<file path="src/rtl/snoop_responder_if.sv">
// snoop_responder_if: snoop request, snoop result and writeback handshakes.
// master = system-bus side, slave = snoop responder.
interface snoop_responder_if #(
  parameter int ADDR_W = 32
);
  logic              snp_valid;
  logic              snp_ready;
  logic [2:0]        snp_op;
  logic [ADDR_W-1:0] snp_addr;
  logic              rsp_valid;
  logic [1:0]        rsp_result;
  logic              rsp_ready;
  logic              wb_valid;
  logic [ADDR_W-1:0] wb_addr;
  logic              wb_ready;

  modport master (
    output snp_valid, snp_op, snp_addr,
    output rsp_ready, wb_ready,
    input  snp_ready, rsp_valid, rsp_result,
    input  wb_valid, wb_addr
  );

  modport slave (
    input  snp_valid, snp_op, snp_addr,
    input  rsp_ready, wb_ready,
    output snp_ready, rsp_valid, rsp_result,
    output wb_valid, wb_addr
  );
endinterface

</file>
<file path="src/rtl/snoop_responder.sv">
// snoop_responder: MESI snoop lookup, HITM writeback, then downgrade/invalidate.
// Define SNOOP_STATS_EN to add saturating hit/hitm/nohit result counters.
module snoop_responder #(
  parameter int WAYS       = 8,
  parameter int SETS       = 16384,
  parameter int LINE_BYTES = 64,
  parameter int ADDR_W     = 32,
  localparam int OFF_W     = $clog2(LINE_BYTES),
  localparam int IDX_W     = $clog2(SETS),
  localparam int TAG_W     = ADDR_W - IDX_W - OFF_W,
  localparam int WAY_W     = $clog2(WAYS)
) (
  input  logic                  clk,
  input  logic                  rst_n,
  snoop_responder_if.slave      bus,
  output logic                  tag_rd_en,
  output logic [IDX_W-1:0]      tag_rd_idx,
  input  logic [WAYS*TAG_W-1:0] tag_rd_tags,
  input  logic [WAYS*2-1:0]     tag_rd_mesi,
  output logic                  mesi_wr_en,
  output logic [IDX_W-1:0]      mesi_wr_idx,
  output logic [WAY_W-1:0]      mesi_wr_way,
  output logic [1:0]            mesi_wr_state,
  output logic                  err_multi_hit,
  output logic                  err_protocol
`ifdef SNOOP_STATS_EN
  ,
  output logic [31:0]           stat_hit,
  output logic [31:0]           stat_hitm,
  output logic [31:0]           stat_nohit
`endif
);

  localparam int LA_W = ADDR_W - OFF_W;

  localparam logic [2:0] OP_READ  = 3'd1;
  localparam logic [2:0] OP_WRITE = 3'd2;
  localparam logic [2:0] OP_INV   = 3'd3;
  localparam logic [2:0] OP_RWIM  = 3'd4;

  localparam logic [1:0] MESI_I = 2'd0;
  localparam logic [1:0] MESI_S = 2'd1;
  localparam logic [1:0] MESI_E = 2'd2;
  localparam logic [1:0] MESI_M = 2'd3;

  localparam logic [1:0] RES_NOHIT = 2'd0;
  localparam logic [1:0] RES_HIT   = 2'd1;
  localparam logic [1:0] RES_HITM  = 2'd2;

  typedef enum logic [2:0] {
    S_IDLE,
    S_RD,
    S_CMP,
    S_RSP,
    S_WB,
    S_UPD
  } state_e;

  state_e           state_q, state_d;
  logic [LA_W-1:0]  line_q, line_d;
  logic [2:0]       op_q, op_d;
  logic [1:0]       res_q, res_d;
  logic [1:0]       nst_q, nst_d;
  logic             chg_q, chg_d;
  logic [WAY_W-1:0] way_q, way_d;

  logic [TAG_W-1:0] tag_q;
  logic [IDX_W-1:0] idx_q;

  assign tag_q = line_q[LA_W-1 -: TAG_W];
  assign idx_q = line_q[IDX_W-1:0];

  logic [WAYS-1:0]  hit_vec;
  logic             found;
  logic [WAY_W-1:0] hit_way;
  logic [1:0]       hit_st;
  logic             multi;

  // Lowest-numbered matching way wins when the array is inconsistent.
  always_comb begin
    hit_vec = '0;
    found   = 1'b0;
    hit_way = '0;
    hit_st  = MESI_I;
    for (int w = 0; w < WAYS; w++) begin
      hit_vec[w] = (tag_rd_tags[w*TAG_W +: TAG_W] == tag_q) &&
                   (tag_rd_mesi[w*2 +: 2] != MESI_I);
      if (hit_vec[w] && !found) begin
        found   = 1'b1;
        hit_way = WAY_W'(w);
        hit_st  = tag_rd_mesi[w*2 +: 2];
      end
    end
  end

  assign multi = |(hit_vec & (hit_vec - WAYS'(1)));

  logic [1:0] res_c;
  logic [1:0] nst_c;
  logic       chg_c;
  logic       perr_c;

  always_comb begin
    res_c  = RES_NOHIT;
    nst_c  = hit_st;
    chg_c  = 1'b0;
    perr_c = 1'b0;
    unique case (op_q)
      OP_READ: if (found) begin
        res_c = (hit_st == MESI_M) ? RES_HITM : RES_HIT;
        nst_c = MESI_S;
        chg_c = (hit_st != MESI_S);
      end
      OP_WRITE: ;
      OP_INV: if (found) begin
        nst_c  = MESI_I;
        chg_c  = 1'b1;
        perr_c = (hit_st == MESI_M) || (hit_st == MESI_E);
      end
      OP_RWIM: if (found) begin
        res_c = (hit_st == MESI_M) ? RES_HITM : RES_HIT;
        nst_c = MESI_I;
        chg_c = 1'b1;
      end
      default: perr_c = 1'b1;
    endcase
  end

  always_comb begin
    state_d = state_q;
    line_d  = line_q;
    op_d    = op_q;
    res_d   = res_q;
    nst_d   = nst_q;
    chg_d   = chg_q;
    way_d   = way_q;
    unique case (state_q)
      S_IDLE: if (bus.snp_valid) begin
        line_d  = bus.snp_addr[ADDR_W-1:OFF_W];
        op_d    = bus.snp_op;
        state_d = S_RD;
      end
      S_RD: state_d = S_CMP;
      S_CMP: begin
        res_d   = res_c;
        nst_d   = nst_c;
        chg_d   = chg_c;
        way_d   = hit_way;
        state_d = S_RSP;
      end
      S_RSP: if (bus.rsp_ready) begin
        if (res_q == RES_HITM) state_d = S_WB;
        else if (chg_q)        state_d = S_UPD;
        else                   state_d = S_IDLE;
      end
      S_WB: if (bus.wb_ready) state_d = S_UPD;
      S_UPD: state_d = S_IDLE;
      default: state_d = S_IDLE;
    endcase
  end

  always_ff @(posedge clk or negedge rst_n) begin
    if (!rst_n) begin
      state_q <= S_IDLE;
      line_q  <= '0;
      op_q    <= '0;
      res_q   <= RES_NOHIT;
      nst_q   <= MESI_I;
      chg_q   <= 1'b0;
      way_q   <= '0;
    end else begin
      state_q <= state_d;
      line_q  <= line_d;
      op_q    <= op_d;
      res_q   <= res_d;
      nst_q   <= nst_d;
      chg_q   <= chg_d;
      way_q   <= way_d;
    end
  end

  assign bus.snp_ready  = (state_q == S_IDLE);
  assign tag_rd_en      = (state_q == S_RD);
  assign tag_rd_idx     = tag_rd_en ? idx_q : '0;
  assign err_multi_hit  = (state_q == S_CMP) && multi;
  assign err_protocol   = (state_q == S_CMP) && perr_c;
  assign bus.rsp_valid  = (state_q == S_RSP);
  assign bus.rsp_result = bus.rsp_valid ? res_q : RES_NOHIT;
  assign bus.wb_valid   = (state_q == S_WB);
  assign bus.wb_addr    = bus.wb_valid ? {line_q, OFF_W'(0)} : '0;
  assign mesi_wr_en     = (state_q == S_UPD);
  assign mesi_wr_idx    = mesi_wr_en ? idx_q : '0;
  assign mesi_wr_way    = mesi_wr_en ? way_q : '0;
  assign mesi_wr_state  = mesi_wr_en ? nst_q : MESI_I;

`ifdef SNOOP_STATS_EN
  logic [31:0] hit_q, hitm_q, nohit_q;
  logic        rsp_hs;

  assign rsp_hs = (state_q == S_RSP) && bus.rsp_ready;

  always_ff @(posedge clk or negedge rst_n) begin
    if (!rst_n) begin
      hit_q   <= '0;
      hitm_q  <= '0;
      nohit_q <= '0;
    end else if (rsp_hs) begin
      if (res_q == RES_HIT && hit_q != '1)     hit_q   <= hit_q + 32'd1;
      if (res_q == RES_HITM && hitm_q != '1)   hitm_q  <= hitm_q + 32'd1;
      if (res_q == RES_NOHIT && nohit_q != '1) nohit_q <= nohit_q + 32'd1;
    end
  end

  assign stat_hit   = hit_q;
  assign stat_hitm  = hitm_q;
  assign stat_nohit = nohit_q;
`endif

endmodule

</file>
<file path="src/flat_wrapper.sv">
// flat-port wrapper written by rule: the top's interface ports become plain ports
module snoop_responder_flat 
#(
  parameter int WAYS       = 8,
  parameter int SETS       = 16384,
  parameter int LINE_BYTES = 64,
  parameter int ADDR_W     = 32,
  localparam int OFF_W     = $clog2(LINE_BYTES),
  localparam int IDX_W     = $clog2(SETS),
  localparam int TAG_W     = ADDR_W - IDX_W - OFF_W,
  localparam int WAY_W     = $clog2(WAYS)
)
  (clk, rst_n, tag_rd_en, tag_rd_idx, tag_rd_tags, tag_rd_mesi, mesi_wr_en, mesi_wr_idx, mesi_wr_way, mesi_wr_state, err_multi_hit, err_protocol, bus_snp_valid, bus_snp_op, bus_snp_addr, bus_rsp_ready, bus_wb_ready, bus_snp_ready, bus_rsp_valid, bus_rsp_result, bus_wb_valid, bus_wb_addr);
  snoop_responder_if #(.ADDR_W(ADDR_W)) bus_i ();
  input  logic clk;
  input  logic rst_n;
  output logic tag_rd_en;
  output logic [IDX_W-1:0] tag_rd_idx;
  input  logic [WAYS*TAG_W-1:0] tag_rd_tags;
  input  logic [WAYS*2-1:0] tag_rd_mesi;
  output logic mesi_wr_en;
  output logic [IDX_W-1:0] mesi_wr_idx;
  output logic [WAY_W-1:0] mesi_wr_way;
  output logic [1:0] mesi_wr_state;
  output logic err_multi_hit;
  output logic err_protocol;
  input wire logic [$bits(bus_i.snp_valid)-1:0] bus_snp_valid;
  input wire logic [$bits(bus_i.snp_op)-1:0] bus_snp_op;
  input wire logic [$bits(bus_i.snp_addr)-1:0] bus_snp_addr;
  input wire logic [$bits(bus_i.rsp_ready)-1:0] bus_rsp_ready;
  input wire logic [$bits(bus_i.wb_ready)-1:0] bus_wb_ready;
  output wire logic [$bits(bus_i.snp_ready)-1:0] bus_snp_ready;
  output wire logic [$bits(bus_i.rsp_valid)-1:0] bus_rsp_valid;
  output wire logic [$bits(bus_i.rsp_result)-1:0] bus_rsp_result;
  output wire logic [$bits(bus_i.wb_valid)-1:0] bus_wb_valid;
  output wire logic [$bits(bus_i.wb_addr)-1:0] bus_wb_addr;
  assign bus_i.snp_valid = bus_snp_valid;
  assign bus_i.snp_op = bus_snp_op;
  assign bus_i.snp_addr = bus_snp_addr;
  assign bus_i.rsp_ready = bus_rsp_ready;
  assign bus_i.wb_ready = bus_wb_ready;
  assign bus_snp_ready = bus_i.snp_ready;
  assign bus_rsp_valid = bus_i.rsp_valid;
  assign bus_rsp_result = bus_i.rsp_result;
  assign bus_wb_valid = bus_i.wb_valid;
  assign bus_wb_addr = bus_i.wb_addr;
  snoop_responder #(.WAYS(WAYS), .SETS(SETS), .LINE_BYTES(LINE_BYTES), .ADDR_W(ADDR_W)) u_core (.clk(clk), .rst_n(rst_n), .bus(bus_i), .tag_rd_en(tag_rd_en), .tag_rd_idx(tag_rd_idx), .tag_rd_tags(tag_rd_tags), .tag_rd_mesi(tag_rd_mesi), .mesi_wr_en(mesi_wr_en), .mesi_wr_idx(mesi_wr_idx), .mesi_wr_way(mesi_wr_way), .mesi_wr_state(mesi_wr_state), .err_multi_hit(err_multi_hit), .err_protocol(err_protocol));
endmodule
</file>
<file path="config.mk">
export PLATFORM = ihp-sg13g2
export DESIGN_NAME = snoop_responder_flat
export DESIGN_NICKNAME = d
export VERILOG_FILES = /design/src/rtl/snoop_responder_if.sv /design/src/rtl/snoop_responder.sv /design/src/flat_wrapper.sv
export SDC_FILE = /design/constraint.sdc
export NUM_CORES = 1
export LEC_CHECK = 0
export CAP_MARGIN = 0
export CORE_MARGIN = 18
export CORE_UTILIZATION = 35
export CTS_CLUSTER_SIZE = 4
export DETAILED_ROUTE_END_ITERATION = 12
export DONT_BUFFER_PORTS = 1
export GPL_TIMING_DRIVEN = 0
export PLACE_DENSITY = 0.49
export SYNTH_ARGS = -nofsm -noshare
export SYNTH_HDL_FRONTEND = slang
export SYNTH_SLANG_ARGS = --single-unit
</file>
<file path="constraint.sdc">
create_clock -name clk -period 2.2 [get_ports clk]
set_input_delay 0.11 -clock clk [delete_from_list [all_inputs] [get_ports clk]]
set_output_delay 0.11 -clock clk [all_outputs]
set_load 0.02 [all_outputs]
</file>
# == Yosys cells after proc, flatten, opt, wreduce, memory -nomap -nowiden ==
# Cells that the tools add are included.
# classes
eq_ne,24
mux,46
bitwise_logic,1
addsub,1
n_reduce_logical,40
# op_table
cell,n
$eq A12 B12 Y1,8
$mux W2,17
$mux W32,1
$mux W3,10
$mux W14,2
$logic_and A1 B1 Y1,17
$reduce_bool A2 Y1,8
$pmux W3 S5,1
$eq A3 B2 Y1 const B,4
$mux W1,12
$eq A3 B3 Y1 const B,3
$and A8 B8 Y8,1
$reduce_or A8 Y1,1
$sub A8 B1 Y8 const B,1
$logic_not A1 Y1,7
$eq A2 B2 Y1 const B,3
$eq A3 B1 Y1 const B,2
$ne A2 B2 Y1 const B,3
$pmux W1 S2,2
$pmux W2 S2,1
$reduce_or A2 Y1,2
$logic_not A3 Y1,1
$reduce_and A3 Y1,1
$reduce_or A3 Y1,1
other kinds (3),3
# word_totals
wordCells,119
in_bits,152
register_bits,40

# == Depth between registers and ports, before layout ==
# Gate-level depths: netlist of the first run.
# logic_depth
depth_word,29
depth_mapped,11
ltp_nobuf,8

# == Least setup slack after synthesis of the first run ==
# Ideal clock, no wire load.
# synth_path
kind,register -> register
startpoint,register u_core.line_q[22]
endpoint,register u_core.res_q[1]
path_buffers,3
path_stages_with_launch,12
path_slack_ps,584
arrival_time_ps,1497
cell_sequence,dfrbpq_1 -> buf_16 -> xnor2_1 -> nand4_1 -> or4_1 -> buf_4 -> and4_1 -> buf_8 -> and3_2 -> a221oi_1 -> a22oi_1 -> a21o_1
# synth_between
elab_chain_cells,28
word_cells_on_any_way,50
cone_classes,9 x eq/ne; 19 x mux; 22 x reduce/logical
# synth_lines
element,line,text
from (decl),snoop_responder.sv:60,"logic [LA_W-1:0] line_q, line_d;"
from (signal assigned),snoop_responder.sv:173,line_q <= line_d;
$eq A12 B12 Y1,snoop_responder.sv:86,hit_vec[w] = (tag_rd_tags[w*TAG_W +: TAG_W] == tag_q) &&
$logic_and A1 B1 Y1,snoop_responder.sv:86,
$mux W1,snoop_responder.sv:88,if (hit_vec[w] && !found) begin
$logic_not A1 Y1,snoop_responder.sv:88,
$logic_and A1 B1 Y1,snoop_responder.sv:88,
$mux W1,snoop_responder.sv:88,
$logic_not A1 Y1,snoop_responder.sv:88,
$logic_and A1 B1 Y1,snoop_responder.sv:88,
(+12 left out),-,
$mux W1,snoop_responder.sv:88,
$logic_not A1 Y1,snoop_responder.sv:88,
$logic_and A1 B1 Y1,snoop_responder.sv:88,
$mux W2,snoop_responder.sv:88,
$eq A2 B2 Y1,"snoop_responder.sv:110, snoop_responder.sv:121",
$mux W2,"snoop_responder.sv:110, snoop_responder.sv:121",
$mux W2 (*),"snoop_responder.sv:109, snoop_responder.sv:120",
$mux W2 (*),-,
to (signal assigned),snoop_responder.sv:175,res_q <= res_d;
to (decl),snoop_responder.sv:62,"logic [1:0] res_q, res_d;"
# Every way passes the cells marked *; elsewhere a longest branch is shown, timed or not.
# A chain may end at the register's enable or synchronous reset.

# == Final worst setup path of the first run ==
# layout_path
startpoint,register u_core.line_q[21]
endpoint,output err_protocol
# layout_between
elab_chain_cells,29
word_cells_on_any_way,52
cone_classes,10 x eq/ne; 18 x mux; 24 x reduce/logical
# layout_lines
element,line,text
$eq A12 B12 Y1,snoop_responder.sv:86,
$logic_and A1 B1 Y1,snoop_responder.sv:86,
$mux W1,snoop_responder.sv:88,
$logic_not A1 Y1,snoop_responder.sv:88,
$logic_and A1 B1 Y1,snoop_responder.sv:88,
$mux W1,snoop_responder.sv:88,
$logic_not A1 Y1,snoop_responder.sv:88,
$logic_and A1 B1 Y1,snoop_responder.sv:88,
(+13 left out),-,
$logic_not A1 Y1,snoop_responder.sv:88,
$logic_and A1 B1 Y1,snoop_responder.sv:88,
$mux W2,snoop_responder.sv:88,
$eq A2 B2 Y1,snoop_responder.sv:118,perr_c = (hit_st == MESI_M) || (hit_st == MESI_E);
$logic_or A1 B1 Y1,snoop_responder.sv:118,
$mux W1 (*),snoop_responder.sv:115,OP_INV: if (found) begin
$pmux W1 S2 (*),snoop_responder.sv:108,unique case (op_q)
$logic_and A1 B1 Y1 (*),snoop_responder.sv:186,assign err_protocol = (state_q == S_CMP) && perr_c;
to (decl),flat_wrapper.sv:26,output logic err_protocol;
# Marked as above.

==> impl_summary.txt, run 1 <==
----------------------------------------------------
[Synth]
  Most common flop cell mapped by yosys ... dfrbpq_1
  Biggest area consumer among synthesized cells ... dfrbpq_1
  Yosys warnings ... 1
  Most frequent cell after synthesis ... xnor2_1
  Flip-flop and latch count after synthesis ... 40
  Netlist area before placement ... 6750 um^2
  Portion of synthesized cell area occupied by the leading cell type ... 29.0%
  Leading cell types by total area after synthesis ... dfrbpq_1, xnor2_1, mux2_1
  Fraction of the yosys area taken by sequential cells ... 29.0%
  Mean post-synth cell area ... 15.4 um^2
  Synthesized instance count ... 439
  Most common library cells after synthesis ... xnor2_1, and2_1, dfrbpq_1, mux2_1, buf_1
  Distinct cell type count of the synthesized netlist ... 32

[Clock network]
  Skew-Pair Late Insertion Delay ... 0.23 ns
  Clock tree root driver cell ... buf_4
  Number of buffers added by the clock tree synthesis step ... 9
  Number of sinks handled by clock tree synthesis ... 40
  Clk buf depth ... 2
  Clock tree from TritonCTS ... built
  H-Tree Depth ... 3
  Clock-pin slew of the registers on the worst-case setup and hold paths ... 0.04 ns

[GRT]
  Overall Global Routing Usage ... 8.58%
  Vias in the first global route ... 3,306
  First-pass GRT wire length ... 28.1 mm
  Initial antenna violation count ... 0
  Largest net degree at the start of global routing ... 17
  Global route overflow ... 0

[Final layout]
  Final antenna diode count ... 0
  Nets ... 685
  Summed area of non-filler cells in the final layout ... 8140 um^2
  Fraction of layout instances using a drive strength above 1 ... 9.79%
  Synth-to-layout area growth ... 20.5%

[Route]
  Vias per cell ... 6.05
  Antenna-violating nets left ... 0
  Mean routed wirelength per cell ... 37.7 um
  Number of detailed-route iterations in the first pass ... 4
  Total via count after detailed routing ... 3,210
  Final wirelength ... 20.0 mm
  Remaining DRCs ... 0
  First-iteration detailed-routing DRC count ... 183

[Floorplanning]
  Die Height ... 175 um
  Horizontal die dimension ... 175 um
  DIE AREA ... 30,600 um^2
  Tapcells ... 0
  Number of top-level pins ... 226
  Initial core utilization ... 35.9%
  Std-Cell Rows ... 36
  Floorplan Core Area ... 18,800 um^2

[Timing]
  Setup slack after layout ... 0.176 ns
  Period utilisation layout ... 92.0%
  Minimum period implied by the final worst setup slack ... 2.02 ns
  Final hold violation count ... 0
  Final Max Slew Viols ... 0
  RSZ-0062 raised after global routing ... no
  Fmax ... 494 MHz
  Final-layout setup total negative slack ... 0 ns
  Number of max-fanout violations in the final report ... 0
  Finish-stage setup viols ... 0
  Worst-case hold slack ... 0.0192 ns
  Slew at the pin closest to its max-slew limit ... 0.361 ns
  Setup clock skew after layout ... 0.00394 ns
  Slew headroom ... 85.6%

[Power and ir drop]
  Overall power of the completed layout ... 4.13 mW
  Cell leakage power ... 726 nW
  Max IR drop VDD ... 3520 uV
  Cell Pwr Density ... 508 nW/um^2

[Critical path]
  Crit-path max FO ... 8
  Sum of buffers and inverters on the critical path ... 5
  Slack of the worst reg-to-reg path ... 0.19 ns
  Worst reg2reg path startpoint ... u_core.line_q[21]
  Worst reg2reg endpoint ... u_core.chg_q
  Setup Crit Path Kind ... reg2out
  Required time at the endpoint of the critical path ... 2.09 ns
  R2R depth ... 18
  Worst Setup EP ... err_protocol
  Worst path most repeated cell ... buf_8
  Crit-path leading delay family ... compound AO/OA/AOI/OAI gates
  Critical Path Stages ... 13
  Setup crit start ... u_core.line_q[21]
  Cell Chain, Critical Path ... buf_8 > buf_8 > xnor2_1 > nand4_1 > buf_2 > or4_1 > buf_8 > and4_1 > buf_8 > a22oi_1 > o21ai_1 > o21ai_1 > a21oi_2
  Crit path largest cell delay ... 0.21 ns
  Endpoint type of the worst setup path ... output pin
  CP arrival ... 1.91 ns
  Kind of launch point of the worst setup path ... flop
  Cell with the largest stage delay on the worst path ... or4_1

[Min path]
  HP Class ... in2reg

[Place]
  Post-DP HPWL ... 16.4 mm
  Port Buffer Count ... 0
  Placement Setup Slack ... -0.179 ns
  Weighted congestion at the end of routability-driven global placement ... 0.624
  Area post-placement ... 6960 um^2

[Run]
  Number of maximum-capacitance constraint violations ... 0

[Run status]
  Status ... finished clean

----------------------------------------------------
stage by stage:
step / cells / utilization (%)
5_1_grt: 531 / 43.2
3_3_place_gp: 444 / 36.1
3_5_place_dp: 468 / 37.0
4_1_cts: 508 / 40.6
6_report: 531 / 43.2
2_1_floorplan: 444 / -
power breakdown:
group          total [mW]  switching (mW)  internal [mW]
Combinational        2.25            1.03           1.23
Clock               0.319           0.169          0.150
Sequential           1.56           0.136           1.42
cell usage in the layout, fill, tap and decap left out, drive strengths merged, types with 2 or more instances in the layout:
master / Yosys / final
a21o: 2 / 2
nand2b: 5 / 5
and3: 4 / 4
nor3: 7 / 7
nor2: 5 / 5
nor2b: 4 / 4
xor2: 7 / 7
dfrbpq: 40 / 40
buf: 42 / 95
nor4: 10 / 10
and2: 70 / 70
a221oi: 3 / 3
nand3: 12 / 12
xnor2: 90 / 90
or2: 3 / 3
mux2: 38 / 38
o21ai: 26 / 26
dlygate4sd3: 0 / 34
inv: 15 / 15
nand2: 16 / 16
a21oi: 9 / 9
tielo: 1 / 6
or4: 6 / 6
nand4: 17 / 17
a22oi: 5 / 5
how the worst min path moves through the flow:
stage	start	to	slack, ns	cells after the start
floorplan	rst_n	u_core.chg_q	0.21	0
global placement	bus_wb_ready	u_core.state_q[0]	0.21	2
detailed placement	bus_wb_ready	u_core.state_q[0]	0.21	2
CTS	bus_snp_addr[7]	u_core.line_q[1]	0.0008	1
global route	bus_snp_addr[11]	u_core.line_q[5]	0.0005	1
finish	bus_snp_addr[11]	u_core.line_q[5]	0.02	1
logic make-up (layout without fill, tap and decap cells):
| family | count (synthesis) | after routing | share of synthesized area (%) |
|---|---|---|---|
| simple gates | 161 | 161 | 22.9 |
| xor+xnor | 97 | 97 | 20.9 |
| buf+inv | 57 | 144 | 10.4 |
| compound gates | 45 | 45 | 6.53 |
| flops | 40 | 40 | 29.0 |
| mux | 38 | 38 | 10.2 |
| other cells | 1 | 6 | 0.108 |
repair_timing:
action                                  in CTS  in global routing
hold endpoints to repair                    32                 14
resized for setup                           30                 23
pin swaps                                    9                 12
setup buffers                               11                  7
hold buffers                                20                 14
endpoints found under the setup margin       5                  6
routing by layer:
metal / track usage, % / wire [um] / vias up
Metal1: - / - / 1685
Metal2: 21.3 / 10300 / 1469
Metal3: 13.9 / 9410 / 56
Metal4: 0 / 320 / 0
Metal5: 0 / 0 / -
layout make-up:
type	count	area, um^2
tie cells	6	43.5
clock buffers	9	131
fillers	1145	10700
multi-input cells	341	4140
flip-flops and latches	40	1970
plain buffers	40	597
inverters	15	81.6
repair buffers	80	1170
registers in the layout (all words and copies together), names as in the netlist:
| name | cells |
|---|---|
| u_core.nst_q | 2 |
| u_core.res_q | 2 |
| u_core.line_q | 26 |
| u_core.chg_q | 1 |
| u_core.way_q | 3 |
| u_core.op_q | 3 |
| u_core.state_q | 3 |
worst register-to-register path, stage by stage, from the launching register on:
cell      delay [ns]
dfrbpq_1        0.19
buf_8           0.08
buf_8           0.09
xnor2_1         0.10
nand4_1         0.13
buf_2           0.11
or4_1           0.21
buf_8           0.09
and4_1          0.13
buf_8           0.10
a22oi_1         0.09
o21ai_1         0.10
buf_1           0.09
buf_1           0.06
buf_1           0.06
buf_1           0.06
buf_1           0.06
o21ai_1         0.09
a22oi_1         0.07
Note: power is estimated with default switching activity, not from simulation.
==> run 2, diff against run 1 <==
--- a/config.mk
+++ b/config.mk
@@ -5,6 +5,7 @@
 export SDC_FILE = /design/constraint.sdc
 export NUM_CORES = 1
 export LEC_CHECK = 0
+export ABC_AREA = 1
 export CAP_MARGIN = 0
 export CORE_MARGIN = 18
 export CORE_UTILIZATION = 35
==> impl_summary.txt, run 2 <==
----------------------------------------------------
[Run status]
  Status ... finished clean (unchanged)

[Clock network]
  Number of buffers added by the clock tree synthesis step ... 9 (unchanged)
  Clock tree from TritonCTS ... built (unchanged)
  Clock-pin slew of the registers on the worst-case setup and hold paths ... 0.03 ns (was 0.04 ns)
  Number of sinks handled by clock tree synthesis ... 40 (unchanged)
  Skew-Pair Late Insertion Delay ... 0.17 ns (was 0.23 ns)
  Clock tree root driver cell ... buf_8 (was buf_4)
  H-Tree Depth ... 3 (unchanged)
  # hold bufs at CTS ... 0 (was 20)
  Clk buf depth ... 2 (unchanged)

[Critical path]
  Endpoint type of the worst setup path ... output pin (unchanged)
  Worst reg2reg endpoint ... u_core.res_q[0] (was u_core.chg_q)
  Worst reg2reg path startpoint ... u_core.line_q[14] (was u_core.line_q[21])
  Required time at the endpoint of the critical path ... 2.09 ns (about the same)
  Kind of launch point of the worst setup path ... flop (unchanged)
  Setup crit start ... u_core.line_q[14] (was u_core.line_q[21])
  CP arrival ... 1.87 ns (was 1.91 ns)
  R2R depth ... 21 (was 18)
  Slack of the worst reg-to-reg path ... 0.29 ns (was 0.19 ns)
  Setup Crit Path Kind ... reg2out (unchanged)
  Crit-path max FO ... 8 (unchanged)

[Place]
  Placement Setup Slack ... 0.108 ns (was -0.179 ns)
  Post-DP HPWL ... 20.9 mm (was 16.4 mm)
  Weighted congestion at the end of routability-driven global placement ... 0.620 (was 0.624)
  Port Buffer Count ... 0 (unchanged)
  Post-placement cell count ... 703 (was 468)

[Final layout]
  Nets ... 873 (was 685)
  Sequential cell area ... 1960 um^2 (was 1970 um^2)
  Number of non-filler instances in the completed layout ... 719 (was 531)
  Most used cells in the layout excluding fill and tap cells ... nor2_1, nand2_1, inv_1, a21oi_1, dfrbpq_1 (was xnor2_1, and2_1, buf_1, mux2_1, dfrbpq_1)
  Max FFs per register ... 26 (unchanged)
  Register with the most flip-flops ... u_core.line_q (unchanged)
  Area of combinational cells with multiple inputs ... 4540 um^2 (was 4140 um^2)
  Synth-to-layout area growth ... 6.84% (was 20.5%)
  Most frequent standard cell in the layout excluding fill and tap cells ... nor2_1 (was xnor2_1)
  Final antenna diode count ... 0 (unchanged)
  Fraction of layout instances using a drive strength above 1 ... 12.4% (was 9.79%)
  Count of fill cells added during filler insertion ... 1,459 (was 1,145)

[Min path]
  HP Class ... in2async (was in2reg)

[GRT]
  Largest net degree at the start of global routing ... 41 (was 17)
  Initial antenna violation count ... 0 (unchanged)
  Vias in the first global route ... 4,275 (was 3,306)
  Overall Global Routing Usage ... 9.57% (was 8.58%)
  Global route overflow ... 0 (unchanged)
  First-pass GRT wire length ... 34.5 mm (was 28.1 mm)

[Floorplanning]
  Die Height ... 184 um (was 175 um)
  Number of top-level pins ... 226 (unchanged)
  Floorplan Core Area ... 21,200 um^2 (was 18,800 um^2)
  Horizontal die dimension ... 184 um (was 175 um)
  Std-Cell Rows ... 38 (was 36)
  DIE AREA ... 33,800 um^2 (was 30,600 um^2)
  Tapcells ... 0 (unchanged)
  Initial core utilization ... 36.1% (was 35.9%)

[Timing]
  RSZ-0062 raised after global routing ... no (unchanged)
  Finish-stage setup viols ... 0 (unchanged)
  Minimum period implied by the final worst setup slack ... 1.98 ns (was 2.02 ns)
  Slew headroom ... 81.2% (was 85.6%)
  Number of max-fanout violations in the final report ... 0 (unchanged)
  Slew at the pin closest to its max-slew limit ... 0.472 ns (was 0.361 ns)
  Period utilisation layout ... 90.1% (was 92.0%)
  Final-layout setup total negative slack ... 0 ns (unchanged)
  Final Max Slew Viols ... 0 (unchanged)
  Setup slack after layout ... 0.218 ns (was 0.176 ns)
  Final hold violation count ... 0 (unchanged)
  Fmax ... 505 MHz (was 494 MHz)
  Setup clock skew after layout ... 0.00332 ns (was 0.00394 ns)

[Synth]
  Yosys warnings ... 1 (unchanged)
  Largest family of logic cells by synthesized area ... simple AND/OR/NAND/NOR gates (unchanged)
  Post-synthesis simple-gate area fraction ... 44.2% (was 22.9%)
  Biggest area consumer among synthesized cells ... dfrbpq_1 (unchanged)
  Compound-cell area share of the yosys netlist ... 8.47% (was 6.53%)
  Fraction of the yosys area taken by sequential cells ... 25.6% (was 29.0%)
  Flip-flop and latch count after synthesis ... 40 (unchanged)
  Xor and xnor area share after synthesis ... 6.27% (was 20.9%)
  Portion of synthesized cell area occupied by the leading cell type ... 25.6% (was 29.0%)
  Fraction of synthesized area in multiplexers ... 0.237% (was 10.2%)
  Most common library cells after synthesis ... nor2_1, nand2_1, inv_1, a21oi_1, dfrbpq_1 (was xnor2_1, and2_1, dfrbpq_1, mux2_1, buf_1)
  Most common flop cell mapped by yosys ... dfrbpq_1 (unchanged)
  Distinct cell type count of the synthesized netlist ... 36 (was 32)
  Netlist area before placement ... 7640 um^2 (was 6750 um^2)
  Mean post-synth cell area ... 11.3 um^2 (was 15.4 um^2)
  Synthesized instance count ... 675 (was 439)
  Leading cell types by total area after synthesis ... dfrbpq_1, nor2_1, nand2_1 (was dfrbpq_1, xnor2_1, mux2_1)
  Most frequent cell after synthesis ... nor2_1 (was xnor2_1)

[Power and ir drop]
  Cell Pwr Density ... 531 nW/um^2 (was 508 nW/um^2)
  Max IR drop VDD ... 13,700 uV (was 3520 uV)
  Cell leakage power ... 837 nW (was 726 nW)

[Route]
  Final wirelength ... 24.6 mm (was 20.0 mm)
  Total via count after detailed routing ... 4,193 (was 3,210)
  First-iteration detailed-routing DRC count ... 247 (was 183)
  Mean routed wirelength per cell ... 34.2 um (was 37.7 um)
  Antenna-violating nets left ... 0 (unchanged)
  Vias per cell ... 5.83 (was 6.05)
  Remaining DRCs ... 0 (unchanged)
  Number of detailed-route iterations in the first pass ... 4 (unchanged)

[Run]
  Number of maximum-capacitance constraint violations ... 0 (unchanged)

----------------------------------------------------
run 2: cell types whose count changed after synthesis, sizes merged, moves of 9 or more:
cell,previous run,this run
nand2b,5,36
nor4,10,1
and2,70,4
nor3,7,25
nand2,16,122
mux2,38,1
o21ai,26,10
nor2,5,167
xnor2,90,29
a21oi,9,44
nor2b,4,13
inv,15,91
run 2: layout make-up:
class,instances,share of cell area [%]
multi-input combinational,509,55.6
sequential,40,24.0
inverter,91,7.42
buffer,34,6.69
timing repair buffer,30,3.13
clock buffer,9,2.60
tie,6,0.533
run 2: cell families after synthesis:
| family | Yosys count |
|---|---|
| buf+inv | 125 |
| mux | 1 |
| other cells | 1 |
| compound gates | 66 |
| xor+xnor | 33 |
| simple gates | 409 |
| flops | 40 |
run 2: routing by layer:
metal	wire (um)	part of all wire, %	vias to the layer above	GRT usage (%)
Metal1	-	-	2195	-
Metal2	12100	49	1934	22.5
Metal3	12100	49	64	16.4
Metal4	466	1.9	0	0
Metal5	0	0	-	0
run 2: worst max path at each step:
stage	to	cells past startpoint
floorplan	err_protocol	16
global placement	err_multi_hit	12
detailed placement	err_protocol	16
CTS	err_protocol	17
global route	err_protocol	20
finish	err_protocol	19
run 2: metrics by stage:
step | hold slack (ns) | utilization, % | power (mW) | area [um^2]
finish | 0.0408 | 38.6 | 4.33 | 8160
global route | 0.0299 | 38.6 | 4.65 | 8160
CTS | 0.0383 | 38.1 | 4.33 | 8060
detailed placement | 0.229 | 37.1 | 3.82 | 7840
global placement | 0.227 | 36.3 | 3.70 | 7680
floorplan | 0.207 | - | 3.20 | 7680
run 2: power breakdown:
group          total (mW)  switching [mW]  internal (mW)
Combinational        2.34            1.46          0.873
Sequential           1.50          0.0960           1.41
Clock               0.494           0.194          0.300
run 2: what timing repair did:
| item | in CTS | in global routing |
|---|---|---|
| resized for setup | 1 | 15 |
| setup buffers | 0 | 6 |
| pin swaps | 0 | 4 |
| setup endpoints to repair | 2 | 2 |
run 2: critical path, cell delays in order, from the launching register on:
cell and delay (ns):
dfrbpq_1 0.21, buf_16 0.10, inv_8 0.03, buf_2 0.13
nand2_1 0.05, nand2_1 0.07, inv_1 0.04, nand2_1 0.06
nor2_1 0.07, nand2_1 0.11, nor2_2 0.15, nor2_2 0.09
nand3_1 0.09, nor3_1 0.06, nor2_1 0.07, nand2_1 0.06
nor2_1 0.08, nand2_2 0.09, nand2_2 0.04, a21oi_2 0.10
==> run 3, diff against run 2 <==
--- a/config.mk
+++ b/config.mk
@@ -7,6 +7,7 @@
 export LEC_CHECK = 0
 export ABC_AREA = 1
 export CAP_MARGIN = 0
+export CORE_ASPECT_RATIO = 0.6
 export CORE_MARGIN = 18
 export CORE_UTILIZATION = 35
 export CTS_CLUSTER_SIZE = 4
==> constraint.sdc (replaced) <==
create_clock -name clk -period 2.2 [get_ports clk]
set_input_delay 0.44 -clock clk [delete_from_list [all_inputs] [get_ports clk]]
set_output_delay 0.44 -clock clk [all_outputs]
set_load 0.02 [all_outputs]
==> impl_summary.txt, run 3 (synthesis gave the netlist of run 2 again) <==
----------------------------------------------------
[Clock network]
  Clock-pin slew of the registers on the worst-case setup and hold paths ... 0.03 ns (about the same)
  H-Tree Depth ... 3 (unchanged)
  Clock tree root driver cell ... buf_8 (unchanged)
  Number of sinks handled by clock tree synthesis ... 40 (unchanged)
  Skew-Pair Late Insertion Delay ... 0.17 ns (about the same)
  Clk buf depth ... 2 (unchanged)
  Clock tree from TritonCTS ... built (unchanged)
  Number of buffers added by the clock tree synthesis step ... 9 (unchanged)
  # hold bufs at CTS ... 0 (unchanged)

[Route]
  Vias per cell ... 5.79 (was 5.83)
  Total via count after detailed routing ... 4,370 (was 4,193)
  Antenna-violating nets left ... 0 (unchanged)
  Final wirelength ... 25.8 mm (was 24.6 mm)
  Number of detailed-route iterations in the first pass ... 4 (unchanged)
  Remaining DRCs ... 0 (unchanged)
  Mean routed wirelength per cell ... 34.2 um (about the same)
  DRT Metal2 WL ... 12.4 mm (was 12.1 mm)
  First-iteration detailed-routing DRC count ... 285 (was 247)
  Metal4 wirelength from detailed routing ... 722 um (was 466 um)
  Length of routed Metal3 wiring ... 12.7 mm (was 12.1 mm)

[Critical path]
  Critical Path Stages ... 15 (was 19)
  CP arrival ... 1.81 ns (was 1.87 ns)
  Endpoint type of the worst setup path ... output pin (unchanged)
  Sum of buffers and inverters on the critical path ... 5 (was 4)
  Worst path most repeated cell ... nand2_2 (was nand2_1)
  Crit-path leading delay family ... simple AND/OR/NAND/NOR gates (unchanged)
  R2R depth ... 25 (was 21)
  Kind of launch point of the worst setup path ... flop (unchanged)
  Required time at the endpoint of the critical path ... 1.76 ns (was 2.09 ns)
  Setup Crit Path Kind ... reg2out (unchanged)
  Crit-path max FO ... 5 (was 8)
  Cell Chain, Critical Path ... buf_8 > inv_8 > buf_16 > nand2_2 > nand4_1 > nor3_2 > nand4_1 > buf_4 > nand3b_1 > buf_2 > nor3_2 > nor2_2 > nand2_2 > nand2_2 > a21oi_2 (was buf_16 > inv_8 > buf_2 > nand2_1 > nand2_1 > inv_1 > nand2_1 > nor2_1 > nand2_1 > nor2_2 > nor2_2 > nand3_1 > nor3_1 > nor2_1 > nand2_1 > nor2_1 > nand2_2 > nand2_2 > a21oi_2)
  Cell with the largest stage delay on the worst path ... nand4_1 (was dfrbpq_1)
  Crit path largest cell delay ... 0.28 ns (was 0.21 ns)

[Place]
  Area post-placement ... 7840 um^2 (about the same)
  Post-placement cell count ... 702 (was 703)
  Placement Setup Slack ... -0.417 ns (was 0.108 ns)
  Port Buffer Count ... 0 (unchanged)
  Weighted congestion at the end of routability-driven global placement ... 0.553 (was 0.620)
  Post-DP HPWL ... 21.8 mm (was 20.9 mm)

[Floorplanning]
  DIE AREA ... 34,100 um^2 (was 33,800 um^2)
  Die Height ... 150 um (was 184 um)
  Number of top-level pins ... 226 (unchanged)
  Floorplan Core Area ... 21,600 um^2 (was 21,200 um^2)
  Horizontal die dimension ... 227 um (was 184 um)
  Std-Cell Rows ... 30 (was 38)
  Initial core utilization ... 35.4% (was 36.1%)
  Tapcells ... 0 (unchanged)

[Final layout]
  Count of fill cells added during filler insertion ... 1,439 (was 1,459)
  Most frequent standard cell in the layout excluding fill and tap cells ... nor2_1 (unchanged)
  Register with the most flip-flops ... u_core.line_q (unchanged)
  Max FFs per register ... 26 (unchanged)
  Final antenna diode count ... 0 (unchanged)
  Number of non-filler instances in the completed layout ... 755 (was 719)
  Fraction of layout instances using a drive strength above 1 ... 15.8% (was 12.4%)
  Nets ... 909 (was 873)
  Summed area of non-filler cells in the final layout ... 8780 um^2 (was 8160 um^2)
  Area of combinational cells with multiple inputs ... 4630 um^2 (was 4540 um^2)
  Most used cells in the layout excluding fill and tap cells ... nor2_1, nand2_1, inv_1, buf_1, a21oi_1 (was nor2_1, nand2_1, inv_1, a21oi_1, dfrbpq_1)
  Sequential cell area ... 1970 um^2 (was 1960 um^2)
  Synth-to-layout area growth ... 14.9% (was 6.84%)

[Power and ir drop]
  Clock network fraction of design power ... 10.6% (was 11.4%)
  Max IR drop VDD ... 10,800 uV (was 13,700 uV)
  Power share of the sequential group ... 33.0% (was 34.7%)
  Cell Pwr Density ... 525 nW/um^2 (was 531 nW/um^2)
  Cell leakage power ... 840 nW (was 837 nW)
  Fraction of power spent switching nets ... 39.4% (was 40.4%)
  Part of the total power dissipated in combinational logic ... 56.5% (was 53.9%)
  Total internal power ... 2.79 mW (was 2.58 mW)
  Net switching component of the power ... 1.81 mW (was 1.75 mW)

[Timing]
  Worst-case hold slack ... 0.301 ns (was 0.0408 ns)
  Minimum period implied by the final worst setup slack ... 2.25 ns (was 1.98 ns)
  Slew at the pin closest to its max-slew limit ... 0.417 ns (was 0.472 ns)
  Fmax ... 444 MHz (was 505 MHz)
  Slew headroom ... 83.4% (was 81.2%)
  Number of max-fanout violations in the final report ... 0 (unchanged)
  Setup clock skew after layout ... 0.00403 ns (was 0.00332 ns)
  Final Max Slew Viols ... 0 (unchanged)
  Finish-stage setup viols ... 2 (was 0)
  Setup slack after layout ... -0.0511 ns (was 0.218 ns)
  RSZ-0062 raised after global routing ... yes (was no)
  Final hold violation count ... 0 (unchanged)
  Period utilisation layout ... 102% (was 90.1%)

[Min path]
  HP Class ... reg2reg (was in2async)
  Hold Path Cell Cnt ... 2

[GRT]
  Vias in the first global route ... 4,290 (was 4,275)
  Overall Global Routing Usage ... 9.80% (was 9.57%)
  Global route overflow ... 0 (unchanged)
  Initial antenna violation count ... 0 (unchanged)
  Largest net degree at the start of global routing ... 41 (unchanged)
  First-pass GRT wire length ... 35.5 mm (was 34.5 mm)

[Run status]
  Violations in the final reports ... setup timing
  Status ... finished, violations left (was finished clean)

[Run]
  Number of maximum-capacitance constraint violations ... 0 (unchanged)

----------------------------------------------------
[run 3: cell count changes in the layout (fill, tap and decap cells not counted), moves of 3 or more]
cell | before | now
dfrbpq_2 | 0 | 3
nor2_2 | 10 | 18
nor2b_2 | 1 | 4
nor2_1 | 157 | 149
nand2_2 | 19 | 27
buf_1 | 36 | 68
buf_2 | 9 | 4
buf_16 | 3 | 6
nor2b_1 | 12 | 9
nand2_1 | 103 | 95
dfrbpq_1 | 40 | 37
buf_8 | 19 | 27
[run 3: stage by stage]
step | util [%] | setup TNS (ns) | total power, mW
floorplan | - | 0 | 3.20
global placement | 35.6 | -0.0895 | 3.72
detailed placement | 36.4 | -1.03 | 3.83
CTS | 39.0 | -0.0895 | 4.55
global route | 40.7 | -0.297 | 4.93
finish | 40.7 | -0.0686 | 4.61
[run 3: path summary, 6_finish.rpt]
kind / start / to / slack [ns]
max in group asynchronous: rst_n / u_core.line_q[14] / 1.79
setup reg to reg: u_core.line_q[22] / u_core.res_q[0] / 0.12
hold / removal: u_core.nst_q[1] / u_core.nst_q[1] / 0.30
hold reg to reg: u_core.nst_q[1] / u_core.nst_q[1] / 0.30
setup / recovery: u_core.line_q[21] / err_protocol / -0.05
min in group asynchronous: rst_n / u_core.nst_q[1] / 0.37
[run 3: final cells by class]
type / count / share of cell area, %
Multi-Input combinational cell: 509 / 52.8
Sequential cell: 40 / 22.4
Timing Repair Buffer: 69 / 9.61
Inverter: 91 / 7.26
Buffer: 31 / 5.02
Clock buffer: 9 / 2.42
Tie cell: 6 / 0.496
[run 3: per-layer routing]
metal   track usage [%]  share of wire, %  vias to the layer above
Metal5                0                 0                        -
Metal4            0.255               2.8                        0
Metal3             17.9                49                      101
Metal2             21.4                48                     1994
Metal1                -                 -                     2275
[run 3: repair_timing]
action / CTS / global route
gates resized for setup: 48 / 24
endpoints found under the setup margin: 6 / 2
setup buffers: 8 / 38
gates cloned: 0 / 0
pin swaps: 8 / 25
[run 3: power groups by stage]
stage / logic [mW] / registers, mW / clock network (mW)
global placement: 2.21 / 1.51 / 0
CTS: 2.55 / 1.51 / 0.495
global route: 2.86 / 1.54 / 0.528
floorplan: 1.71 / 1.49 / 0
finish: 2.60 / 1.52 / 0.487
detailed placement: 2.32 / 1.52 / 0
[run 3: worst reg2reg max path, delay by kind of cell, from the launching register on]
family,cells,stage delay [ns]
buf+inv,9,0.70
xor+xnor,1,0.11
simple gates,15,0.96
flops,1,0.18
